File: src/rtl/pipeline_mem_stage.sv
// pipeline_mem_stage
//   MEM stage plus the MEM/WB pipeline register. Takes the EX/MEM register
//   outputs and runs data-memory loads and stores over a req/ack bus that may
//   insert wait states. While an access is in flight it stalls the upstream
//   pipeline and feeds bubbles into MEM/WB, so each instruction writes MEM/WB
//   at most once.
//
// Ports
//   clk            rising-edge clock
//   reset          asynchronous, active-high reset
//   EXMEM_data     {AddrC[68:64], StoreData[63:32], ALUOut[31:0]}
//   EXMEM_control  {MemRead, MemWrite, RegWrite, MemToReg[1:0]}
//   dmem_req       bus request, high only while an access is in flight
//   dmem_we        1 = store, 0 = load (meaningful while dmem_req)
//   dmem_addr      ALUOut, combinational
//   dmem_wdata     StoreData, combinational
//   dmem_ack       access completes this cycle; dmem_rdata valid with it
//   dmem_rdata     load data
//   mem_stall      hold PC/IF/ID/IDEX/EXMEM this cycle (combinational)
//   MEMWB_data     {AddrC, ReadData, ALUOut}
//   MEMWB_control  {RegWrite, MemToReg}
//   mem_err        sticky: misaligned access or bus timeout

module pipeline_mem_stage #(
  parameter int TIMEOUT = 16
) (
  input  logic        clk,
  input  logic        reset,
  input  logic [68:0] EXMEM_data,
  input  logic [4:0]  EXMEM_control,
  output logic        dmem_req,
  output logic        dmem_we,
  output logic [31:0] dmem_addr,
  output logic [31:0] dmem_wdata,
  input  logic        dmem_ack,
  input  logic [31:0] dmem_rdata,
  output logic        mem_stall,
  output logic [68:0] MEMWB_data,
  output logic [2:0]  MEMWB_control,
  output logic        mem_err
);

  localparam int CW = $clog2(TIMEOUT + 1);
  // Last ACCESS cycle index before the access is abandoned.
  localparam logic [CW-1:0] LAST = CW'(TIMEOUT - 1);

  typedef enum logic {
    IDLE   = 1'b0,
    ACCESS = 1'b1
  } state_t;

  state_t        state, state_n;
  logic [CW-1:0] count, count_n;

  logic [4:0]  addr_c;
  logic [31:0] store_data;
  logic [31:0] alu_out;
  logic        mem_read;
  logic        mem_write;
  logic [2:0]  wb_ctl;
  logic        memop;
  logic        misaligned;

  logic        wb_load;
  logic        err_set;
  logic [31:0] read_data;

  assign addr_c     = EXMEM_data[68:64];
  assign store_data = EXMEM_data[63:32];
  assign alu_out    = EXMEM_data[31:0];
  assign mem_read   = EXMEM_control[4];
  assign mem_write  = EXMEM_control[3];
  assign wb_ctl     = EXMEM_control[2:0];

  assign memop      = mem_read | mem_write;
  assign misaligned = memop & (alu_out[1:0] != 2'b00);

  // The request follows the state register directly, so an asynchronous
  // reset drops it without waiting for a clock edge.
  assign dmem_req   = (state == ACCESS);
  assign dmem_we    = mem_write;
  assign dmem_addr  = alu_out;
  assign dmem_wdata = store_data;

  always_comb begin
    state_n   = state;
    count_n   = count;
    mem_stall = 1'b0;
    wb_load   = 1'b0;
    err_set   = 1'b0;
    read_data = '0;
    case (state)
      IDLE: begin
        if (!memop) begin
          wb_load = 1'b1;
        end else if (misaligned) begin
          // Never reaches the bus; flag it and let a bubble through.
          err_set = 1'b1;
        end else begin
          mem_stall = 1'b1;
          count_n   = '0;
          state_n   = ACCESS;
        end
      end
      ACCESS: begin
        if (dmem_ack) begin
          // A combined read+write is treated as a store: no load data.
          wb_load   = 1'b1;
          read_data = (mem_read && !mem_write) ? dmem_rdata : '0;
          state_n   = IDLE;
        end else if (count < LAST) begin
          mem_stall = 1'b1;
          count_n   = count + 1'b1;
        end else begin
          err_set = 1'b1;
          state_n = IDLE;
        end
      end
      default: state_n = IDLE;
    endcase
  end

  // MEM -> WB register boundary
  always_ff @(posedge clk or posedge reset) begin
    if (reset) begin
      state         <= IDLE;
      count         <= '0;
      MEMWB_data    <= '0;
      MEMWB_control <= '0;
      mem_err       <= 1'b0;
    end else begin
      state <= state_n;
      count <= count_n;
      if (wb_load) begin
        MEMWB_data    <= {addr_c, read_data, alu_out};
        MEMWB_control <= wb_ctl;
      end else begin
        // Bubble: control cleared, data left as it was.
        MEMWB_control <= '0;
      end
      if (err_set) begin
        mem_err <= 1'b1;
      end
    end
  end

endmodule

File: config.mk
export PLATFORM = asap7
export DESIGN_NAME = pipeline_mem_stage
export DESIGN_NICKNAME = d
export VERILOG_FILES = /design/src/rtl/pipeline_mem_stage.sv
export SDC_FILE = /design/constraint.sdc
export NUM_CORES = 1
export LEC_CHECK = 0
export BUFFER_PORTS_ARGS = -buffer_cell BUFx2_ASAP7_75t_R
export CAP_MARGIN = 10
export CORE_UTILIZATION = 37
export CORNER = BC
export DETAILED_ROUTE_END_ITERATION = 8
export PLACE_DENSITY = 0.69
export SLEW_MARGIN = 0
export SYNTH_ARGS = -nofsm -noshare
export SYNTH_HDL_FRONTEND = slang
export SYNTH_SLANG_ARGS = --single-unit
File: constraint.sdc
# times in ps, capacitances in fF
create_clock -name clk -period 427 [get_ports clk]
set_input_delay 0 -clock clk [delete_from_list [all_inputs] [get_ports clk]]
set_output_delay 0 -clock clk [all_outputs]
set_load 1 [all_outputs]
* After elaboration in Yosys (flattened, before gate mapping) *
Cells that the tools add are included.

word-level totals
  flip-flop bits (word level) = 79
  input port bits = 109

cells by class
  $add $sub $neg = 1
  order comparisons = 1
  equality and inequality tests = 4
  mux-type cells = 22
  bitwise gates (word level) = 3
  reduce and logical (&&, ||, !) cells = 4

operators with widths
  operator             count
  $mux 32              3
  $mux 5               4
  $mux 1               10
  $pmux 5 s2           1
  $ne 2x2->1 const B   3
  $pmux 1 s2           3
  $add 5x1->5 const B  1
  $lt 5x4->1 const B   1
  $reduce_and 4->1     1
  $mux 3               1
  $ne 2x1->1 const B   1
  $reduce_bool 2->1    1
  $and 1x1->1          1
  $logic_and 1x1->1    1
  $logic_not 1->1      1
  $not 1->1            1
  $or 1x1->1           1

* Logic depth before layout (Yosys ltp) *
Gate-level depths: netlist of the first run.

  depth in word-level cells = 5
  gate-level depth with buffers = 6

* Least setup slack after synthesis of the first run *
No wires, ideal clock.

  path type = reg-to-reg
  from = register state, in the netlist dmem_req
  to = register MEMWB_control[0]
  library setup time = 14.6 ps
  arrival time = 151.8 ps
  data required time = 412.4 ps
  slack = 260.6 ps
  cell stages (with the launch flop) = 6
  path buffers = 1
  clock period less this slack = 166.4 ps
  cells stage by stage = DFFASRHQNx1 -> INVx5 -> OR3x2 -> NAND2x2 -> BUFx3 -> AND2x2

between the ends
  cells in the longest elaborated chain, start to end = 3

ends and longest elaborated chain
  what                      line  text
  start: declaration        52    state_t state, state_n;
  start signal: assignment  132   state <= state_n;
  $not 1->1                 -
  $pmux 1 s2 *              92    case (state)
  $mux 3 *                  134   if (wb_load) begin
  end signal: assignment    136   MEMWB_control <= wb_ctl;
  end: declaration          39    output logic [2:0] MEMWB_control,

Mark *: on every way between the ends. The rest lies on a longest branch, timed or not.
A chain may end at the register's enable or synchronous reset.

* Final worst setup path of the first run *
  from = register state, in the netlist dmem_req
  to = register MEMWB_control[1]

The elaborated chain is that of the path after synthesis.

==> results_dict.tcl, run 1 <==
set metrics [dict create \
    dr_total_vias 5360 \
    cp-startpoint "dmem_req" \
    cts_root_buf "BUFx4" \
    ys_seq_elements 79 \
    maxCapViolCount 0 \
    grt_max_degree 71 \
    fin_nets 946 \
    die_h_microns 14.1 \
    drc 0 \
    cts_buffer_depth 2 \
    r2r-start "dmem_req" \
    critPathKind "reg2reg" \
    avgSynthCellArea_sq_um 0.140 \
    critPathRequiredTime_ps 471 \
    dr_wl_m4_microns 206 \
    setup_viol 0 \
    report.final.slew_viol_count 0 \
    io_pins 249 \
    drt_wl_total_microns 1530 \
    syn_area_sq_um 53.8 \
    p_per_area_mw_per_mm2 8840 \
    fin_total_pwr_mw 0.777 \
    cts_buffers 9 \
    worst-path-max-fanout 70 \
    syn_inst 385 \
    initial_core_util_pct 37.8 \
    synth.largest_area_cell "DFFASRHQNx1" \
    cts_tree "built" \
    viasPerCell 5.77 \
    reg2reg_depth 5 \
    synth_flop_cell "DFFASRHQNx1" \
    wl_m2_microns 453 \
    rows 44 \
    setup_tns_ps 0 \
    finalNonFillerCells 929 \
    synthTopCellsByArea "DFFASRHQNx1 (56%), BUFx2 (10%), AO32x1 (6.9%), AO21x1 (6.5%), INVx1 (6.5%)" \
    hold_viol_final 1 \
    ys_warn_count 1 \
    outcome "complete, but fails checks" \
    async_flop_share_pct 100 \
    num_antenna_cells 0 \
    cts.sinks 79 \
    dpl.hpwl_microns 877 \
    start_kind "register" \
    ant_nets 0 \
    min_path_type "in2async" \
    drt-wirelength-per-cell_microns 1.64 \
    overflow 0 \
    leakage_nw 42.4 \
    first_pass_iters 4 \
    path_clk_slew_ps 18 \
    relSlewSlack_pct 32.8 \
    die_w_microns 14.1 \
    irDropWorstVdd_mv 2.57 \
    grt_pass1_wl_microns 2090 \
    min_period_ps 289 \
    cts_setup_buffers 0 \
    clock.fmax_ghz 3.46 \
    drive_gt1_share_pct 57.3 \
    violations "hold timing" \
    worstSetupEndpointType "register" \
    drt_iter0_drc 117 \
    portBuffers 184 \
    route.m3.wl_microns 755 \
    rsz0062_at_grt "no" \
    critPathArrivalTime_ps 333 \
    tightest_slew_ps 215 \
    yosysUniqueCellTypes 28 \
    htreeDepth 3 \
    clock_latency_ps 47 \
    pre_cts_ws_ps 160 \
    area.growth.synth_to_final_pct 63.2 \
    yosysSeqAreaShare_pct 55.6 \
    netlist.area_leader.share_pct 55.6 \
    design.core.area_sq_um 142 \
    setup_slack_ps 138 \
    min_period_over_period_pct 67.8 \
    hold_ws_ps -1.37 \
    dpl.cell_count 649 \
    die_area_sq_um 198 \
    routabilityCongestion 0.555 \
    grt_usage_pct 8.12 \
    clock_skew_ps 3.51 \
    grt_pass1_vias 4651 \
]
[final cells by class]
class	count	area (sq um)
clock inverters	1	0.0729
clock buffers	14	1.92
fillers	625	54.5
tie cells	79	3.46
multi-input cells	136	13.4
inverters	81	3.62
repair buffers	451	32.9
flip-flops and latches	79	29.9
well taps	88	2.57
[layout by cell type (no fill, tap or decap), types with 3 or more instances in the layout]
| cell | n |
|---|---|
| BUFx2 | 450 |
| DFFASRHQNx1 | 79 |
| TIEHIx1 | 79 |
| INVx1 | 79 |
| AO21x1 | 40 |
| AND3x1 | 38 |
| AO32x1 | 32 |
| BUFx4 | 9 |
| NOR2x1 | 4 |
| BUFx12 | 4 |
| AND2x2 | 3 |
[power by group]
group / switching, mW / internal, mW
combinational: 0.123 / 0.167
clock: 0.0919 / 0.117
sequential: 0.0192 / 0.259
[cells in the mapped netlist, types with 2 or more instances]
master	count
DFFASRHQNx1	79
OA21x2	2
INVx1	80
BUFx3	9
NAND2x1	2
NOR2x1	4
AO32x1	32
NAND2x2	2
AND4x2	2
AO21x1	40
OR2x2	2
AND3x1	38
BUFx2	76
AND2x2	3
[stage by stage]
step / utilization [%] / instance area (sq um)
after detailed placement: 46.7 / 66.6
final: 61.7 / 87.9
after CTS: 55.1 / 78.4
after floorplan: - / 57.3
after global placement: 46.7 / 66.6
after global routing: 61.7 / 87.9
[registers in the layout, summed over array words and instances (netlist names)]
name           count
dmem_req           1
MEMWB_control      3
MEMWB_data        69
count              5
mem_err            1
[timing repair]
action | 4_1_cts | 5_1_grt
hold buffers | 135 | 130
hold endpoints to repair | 78 | 66
resized for setup | 0 | 0
[path summary, 6_finish.rpt]
path / slack (ps) / endpoint
hold / removal: -1 / MEMWB_data[44]
setup / recovery: 138 / MEMWB_control[1]
max in group asynchronous: 344 / MEMWB_data[55]
setup reg to reg: 138 / MEMWB_control[1]
hold reg to reg: 47 / count[2]
min in group clk: 0.02 / dmem_wdata[30]
[critical path, cell delays in order, from the launching register on]
cell and delay [ps]:
DFFASRHQNx1 62, INVx5 11, NAND2x2 73, NAND2x2 73, AND2x2 35, BUFx2 14
[metal layers]
layer	share of wire [%]	GRT usage, %
M2	30	15.7
M3	50	16.2
M4	14	4.03
M5	7.1	3.93
M6	0.066	0.164
M7	0	0
[cell families after synthesis]
kind of cell,synth area share (%)
other,0.0812
buffers and inverters,19.4
flip-flops,55.6
AO/OA/AOI/OAI,14.6
AND/OR/NAND/NOR,10.0
XOR/XNOR,0.298
Note: power is estimated with default switching activity, not from simulation.
==> run 2: changes to the inputs <==
==> constraint.sdc (replaced) <==
# times in ps, capacitances in fF
create_clock -name clk -period 270 [get_ports clk]
set_input_delay 0 -clock clk [delete_from_list [all_inputs] [get_ports clk]]
set_output_delay 0 -clock clk [all_outputs]
set_load 1 [all_outputs]
==> run 2 against run 1 <==
Critical endpoint is now MEMWB_data[2]. Via count grew 1.8%. Fmax grew 25%. The flow now finishes without violations. Combinational power grew 61%. Largest cell class unchanged. Clock skew shrank 0.52 ps. Utilization grew 0.69 points. Routed wire length grew 7.4%. Global-route usage grew 0.37 points. Sequential share of layout area shrank 0.37 points. Critical path type unchanged. Clock power grew 57%.
==> results_dict.tcl, run 2 (same netlist as run 1, synthesis figures left out) <==
set metrics [dict create \
    design.core.area_sq_um 142 \
    irDropWorstVdd_mv 4.85 \
    grt_pass1_vias 4681 \
    start_kind "register" \
    portBuffers 184 \
    die_w_microns 14.1 \
    critPathTopFamily "flip-flops" \
    die_area_sq_um 198 \
    worstSetupEndpointType "register" \
    cts_buffer_depth 2 \
    hold_ws_ps 0.0202 \
    io_pins 249 \
    drive_gt1_share_pct 58.0 \
    grt_usage_pct 8.48 \
    fin_total_pwr_mw 1.23 \
    min_period_over_period_pct 85.8 \
    tightest_slew_ps 127 \
    clock_skew_ps 2.99 \
    min_path_type "in2out" \
    min_period_ps 232 \
    outcome "finished clean" \
    num_antenna_cells 0 \
    cts_root_buf "BUFx4" \
    report.final.slew_viol_count 0 \
    crit_buf_inv 3 \
    largest_register_ffs 69 \
    top_register "MEMWB_data" \
    grt_pass1_wl_microns 2180 \
    path_clk_slew_ps 18 \
    cp_slowest_cell "DFFASRHQNx1" \
    clock.fmax_ghz 4.32 \
    cts_buffers 9 \
    setup_tns_ps 0 \
    worst-path-max-fanout 50 \
    hold_viol_final 0 \
    drt_iter0_drc 164 \
    final_cell_mix "BUFx2 (461), DFFASRHQNx1 (79), TIEHIx1 (79), INVx1 (79), AO21x1 (40)" \
    dr_total_vias 5456 \
    grt_max_degree 70 \
    maxCapViolCount 0 \
    p_per_area_mw_per_mm2 13900 \
    cts_setup_buffers 0 \
    cts_tree "built" \
    fin_nets 958 \
    critPathRequiredTime_ps 304 \
    nFillCells 662 \
    cpPeakStageDelay_ps 61 \
    routabilityCongestion 0.548 \
    htreeDepth 3 \
    dpl.hpwl_microns 920 \
    initial_core_util_pct 37.8 \
    rows 44 \
    viasPerCell 5.79 \
    clock_latency_ps 46 \
    cts.sinks 79 \
    leakage_nw 43.1 \
    drt_wl_total_microns 1640 \
    finalNonFillerCells 942 \
    path_cells "INVx5, NAND2x2, BUFx6f, AND3x1, AO21x1, BUFx2" \
    area.growth.synth_to_final_pct 65.0 \
    final_common_cell "BUFx2" \
    die_h_microns 14.1 \
    dpl.cell_count 651 \
    relSlewSlack_pct 60.4 \
    reg.largest.list "MEMWB_data (69), count (5), MEMWB_control (3)" \
    ant_nets 0 \
    first_pass_iters 4 \
    overflow 0 \
    drt-wirelength-per-cell_microns 1.74 \
    critPathArrivalTime_ps 265 \
    critPathKind "reg2reg" \
    setup_viol 0 \
    rsz0062_at_grt "no" \
    drc 0 \
    finish.utilization_pct 62.4 \
]
## run 2: layout make-up
cell class,count,area (sq um),area share (%)
inverters,81,3.62,4.07
well taps,88,2.57,2.89
clock inverters,1,0.0729,0.0820
clock buffers,15,1.94,2.18
multi-input cells,136,13.4,15.1
tie cells,79,3.46,3.89
flip-flops and latches,79,29.9,33.7
repair buffers,463,33.9,38.1
## run 2: final timing paths
| check | startpoint | endpoint | slack [ps] | cells past startpoint |
|---|---|---|---|---|
| max | dmem_req | MEMWB_data[2] | 38 | 6 |
| min | EXMEM_data[62] | dmem_wdata[30] | 0.02 | 0 |
| max reg2reg | dmem_req | MEMWB_data[2] | 38 | 6 |
| min reg2reg | count[2] | count[2] | 45 | 1 |
| max in group asynchronous | reset | MEMWB_data[16] | 236 | 5 |
| min in group asynchronous | reset | MEMWB_data[4] | 3 | 5 |
## run 2: what timing repair did
action / in CTS / in global routing
hold buffers: 135 / 140
endpoints found under the setup margin: 0 / 0
endpoints found under the hold margin: 97 / 91
resized for setup: 0 / 0
## run 2: worst register-to-register path: cells and delay by family (launching register included)
| kind | cells | stage delay [ps] |
|---|---|---|
| simple gates | 2 | 86 |
| flops | 1 | 61 |
| buf+inv | 3 | 59 |
| compound gates | 1 | 13 |
## run 2: metal layers
metal / part of all wire (%) / global-route usage, % / up-vias / routed length, microns
M6: 0.061 / 0.164 / 0 / 1
M3: 52 / 17.7 / 455 / 845
M4: 12 / 3.95 / 157 / 194
M1: - / - / 2031 / -
M5: 6.5 / 3.57 / 12 / 107
M7: 0 / 0 / - / 0
M2: 30 / 16.2 / 2801 / 489
## run 2: through the flow
stage	setup WS, ps	cell area (sq um)
6_report	38.4	88.9
5_1_grt	36.0	88.9
4_1_cts	48.2	78.7
3_5_place_dp	64.5	66.8
3_3_place_gp	67.6	66.8
2_1_floorplan	104	57.3
## run 2: power breakdown
| part | leakage (nW) | switching [mW] | total (mW) | internal [mW] |
|---|---|---|---|---|
| Clock | 1.66 | 0.146 | 0.328 | 0.182 |
| Combinational | 32.9 | 0.199 | 0.466 | 0.267 |
| Sequential | 8.57 | 0.0305 | 0.440 | 0.409 |
| Total | 43.1 | 0.376 | 1.23 | 0.858 |
==> run 3: changes to the inputs <==
--- a/config.mk
+++ b/config.mk
@@ -7,10 +7,10 @@
 export LEC_CHECK = 0
 export BUFFER_PORTS_ARGS = -buffer_cell BUFx2_ASAP7_75t_R
 export CAP_MARGIN = 10
-export CORE_UTILIZATION = 37
+export CORE_UTILIZATION = 49
 export CORNER = BC
 export DETAILED_ROUTE_END_ITERATION = 8
-export PLACE_DENSITY = 0.69
+export PLACE_DENSITY = 0.87
 export SLEW_MARGIN = 0
 export SYNTH_ARGS = -nofsm -noshare
 export SYNTH_HDL_FRONTEND = slang
==> constraint.sdc (replaced) <==
# times in ps, capacitances in fF
create_clock -name clk -period 280 [get_ports clk]
set_input_delay 0 -clock clk [delete_from_list [all_inputs] [get_ports clk]]
set_output_delay 0 -clock clk [all_outputs]
set_load 1 [all_outputs]
==> run 3 against run 2 <==
Sequential cell count is the same. Final area increased by 0.62%. Sequential share of layout area is 0.21 points lower. Global-route usage increased by 2.7 points. Clock power down 12%. Critical path type unchanged. Largest cell class unchanged. Count of clock-buffer cells in the layout unchanged.
==> results_dict.tcl, run 3 (same netlist as run 1, synthesis figures left out) <==
set metrics [dict create \
    outcome "finished clean" \
    overflow 0 \
    setup_viol 0 \
    path_cells "INVx5, OR3x2, NAND2x2, AND2x2, BUFx2" \
    cts_resized 0 \
    hold_viol_final 0 \
    cts_hold_buf 132 \
    final_cell_mix "BUFx2 (484), DFFASRHQNx1 (79), TIEHIx1 (79), INVx1 (79), AO21x1 (40)" \
    clock.fmax_ghz 4.00 \
    p_per_area_mw_per_mm2 13200 \
    htreeDepth 3 \
    clock_latency_ps 48 \
    num_antenna_cells 0 \
    rows 38 \
    cpPeakStageDelay_ps 66 \
    critPathKind "reg2reg" \
    crit_buf_inv 2 \
    portBuffers 184 \
    dpl_cell_area_sq_um 66.5 \
    fin_area_sq_um 89.4 \
    report.final.slew_viol_count 0 \
    cts.sinks 79 \
    largest_register_ffs 69 \
    irDropWorstVdd_mv 5.79 \
    critPathRequiredTime_ps 315 \
    min_period_ps 250 \
    worst-path-max-fanout 40 \
    cts_setup_buffers 0 \
    internal_power_mw 0.800 \
    tightest_slew_ps 113 \
    area.growth.synth_to_final_pct 66.1 \
    drc 0 \
    setup_slack_ps 29.9 \
    viasPerCell 6.25 \
    cp_slowest_cell "NAND2x2" \
    die_area_sq_um 156 \
    relSlewSlack_pct 64.7 \
    drt-wirelength-per-cell_microns 2.02 \
    dr_total_vias 5901 \
    drive_gt1_share_pct 58.6 \
    cts_tree "built" \
    drt_iter0_drc 165 \
    seqPwrFrac_pct 36.1 \
    grt_pass1_wl_microns 2190 \
    routabilityCongestion 0.535 \
    pwr-share-clk_pct 24.6 \
    io_pins 249 \
    top_register "MEMWB_data" \
    die_w_microns 12.5 \
    first_pass_iters 4 \
    dpl.hpwl_microns 917 \
    die_h_microns 12.5 \
    critPathTopFamily "simple AND/OR/NAND/NOR gates" \
    leakage_nw 43.6 \
    start_kind "register" \
    rsz0062_at_grt "no" \
    maxCapViolCount 0 \
    grt_usage_pct 11.2 \
    worstSetupEndpointType "register" \
    drt_wl_total_microns 1910 \
    grt_max_degree 51 \
    final_common_cell "BUFx2" \
    fin_nets 972 \
    cts_root_buf "BUFx2" \
    swShare_pct 32.1 \
    setup_tns_ps 0 \
    design.core.area_sq_um 107 \
    cts_buffer_depth 2 \
    combPwrFrac_pct 39.3 \
    initial_core_util_pct 50.4 \
    grt_pass1_vias 4682 \
    path_clk_slew_ps 29 \
    pre_cts_ws_ps 55.7 \
    min_path_type "in2out" \
    reg.largest.list "MEMWB_data (69), count (5), MEMWB_control (3)" \
    ant_nets 0 \
    p_sw_mw 0.379 \
    cts_buffers 9 \
    finish.utilization_pct 83.6 \
    clock_skew_ps 4.94 \
    critPathArrivalTime_ps 285 \
    min_period_over_period_pct 89.3 \
]
[run 3: cell count changes in the layout (fill, tap and decap cells not counted)]
cell	delta
BUFx12	-1
BUFx2	+23
BUFx3	-3
BUFx4	-9
BUFx6f	+2
BUFx8	+2
[run 3: per-stage QoR]
step           hold slack, ps  cells  power (mW)
2_1_floorplan            1.97    463       0.659
3_3_place_gp           0.0207    638       0.745
6_report               0.0203    944        1.18
3_5_place_dp           0.0207    638       0.751
5_1_grt                -0.561    944        1.21
4_1_cts                 -37.3    786        1.08
[run 3: power groups by stage]
stage | registers, mW | clock network [mW] | logic, mW
finish | 0.425 | 0.290 | 0.464
global route | 0.427 | 0.301 | 0.480
CTS | 0.422 | 0.287 | 0.374
detailed placement | 0.433 | 0 | 0.319
global placement | 0.431 | 0 | 0.314
floorplan | 0.427 | 0 | 0.232
[run 3: layout make-up]
cell class / instances / area, sq um
Tie cell: 79 / 3.46
Sequential cell: 79 / 29.9
Fill cell: 383 / 17.5
Multi-Input combinational cell: 136 / 13.4
Timing Repair Buffer: 477 / 35.0
Inverter: 81 / 3.62
Clock inverter: 1 / 0.0729
Clock buffer: 15 / 1.72
Tap cell: 76 / 2.22
[run 3: worst paths after layout]
kind | start | slack (ps) | to | depth (start not counted)
max | dmem_req | 30 | MEMWB_control[1] | 5
min | EXMEM_data[51] | 0.02 | dmem_wdata[19] | 0
max reg2reg | dmem_req | 30 | MEMWB_control[1] | 5
min reg2reg | count[2] | 46 | count[2] | 1
max in group asynchronous | reset | 194 | MEMWB_data[51] | 6
min in group asynchronous | reset | 4 | MEMWB_data[56] | 5
[run 3: per-layer routing]
metal / vias to the layer above / routed length [microns] / global-route usage (%)
M7: - / 0 / 0
M6: 0 / 1 / 0.124
M5: 6 / 139 / 5.36
M4: 189 / 273 / 4.53
M3: 674 / 1010 / 24.5
M2: 2973 / 483 / 20.2
M1: 2059 / - / -
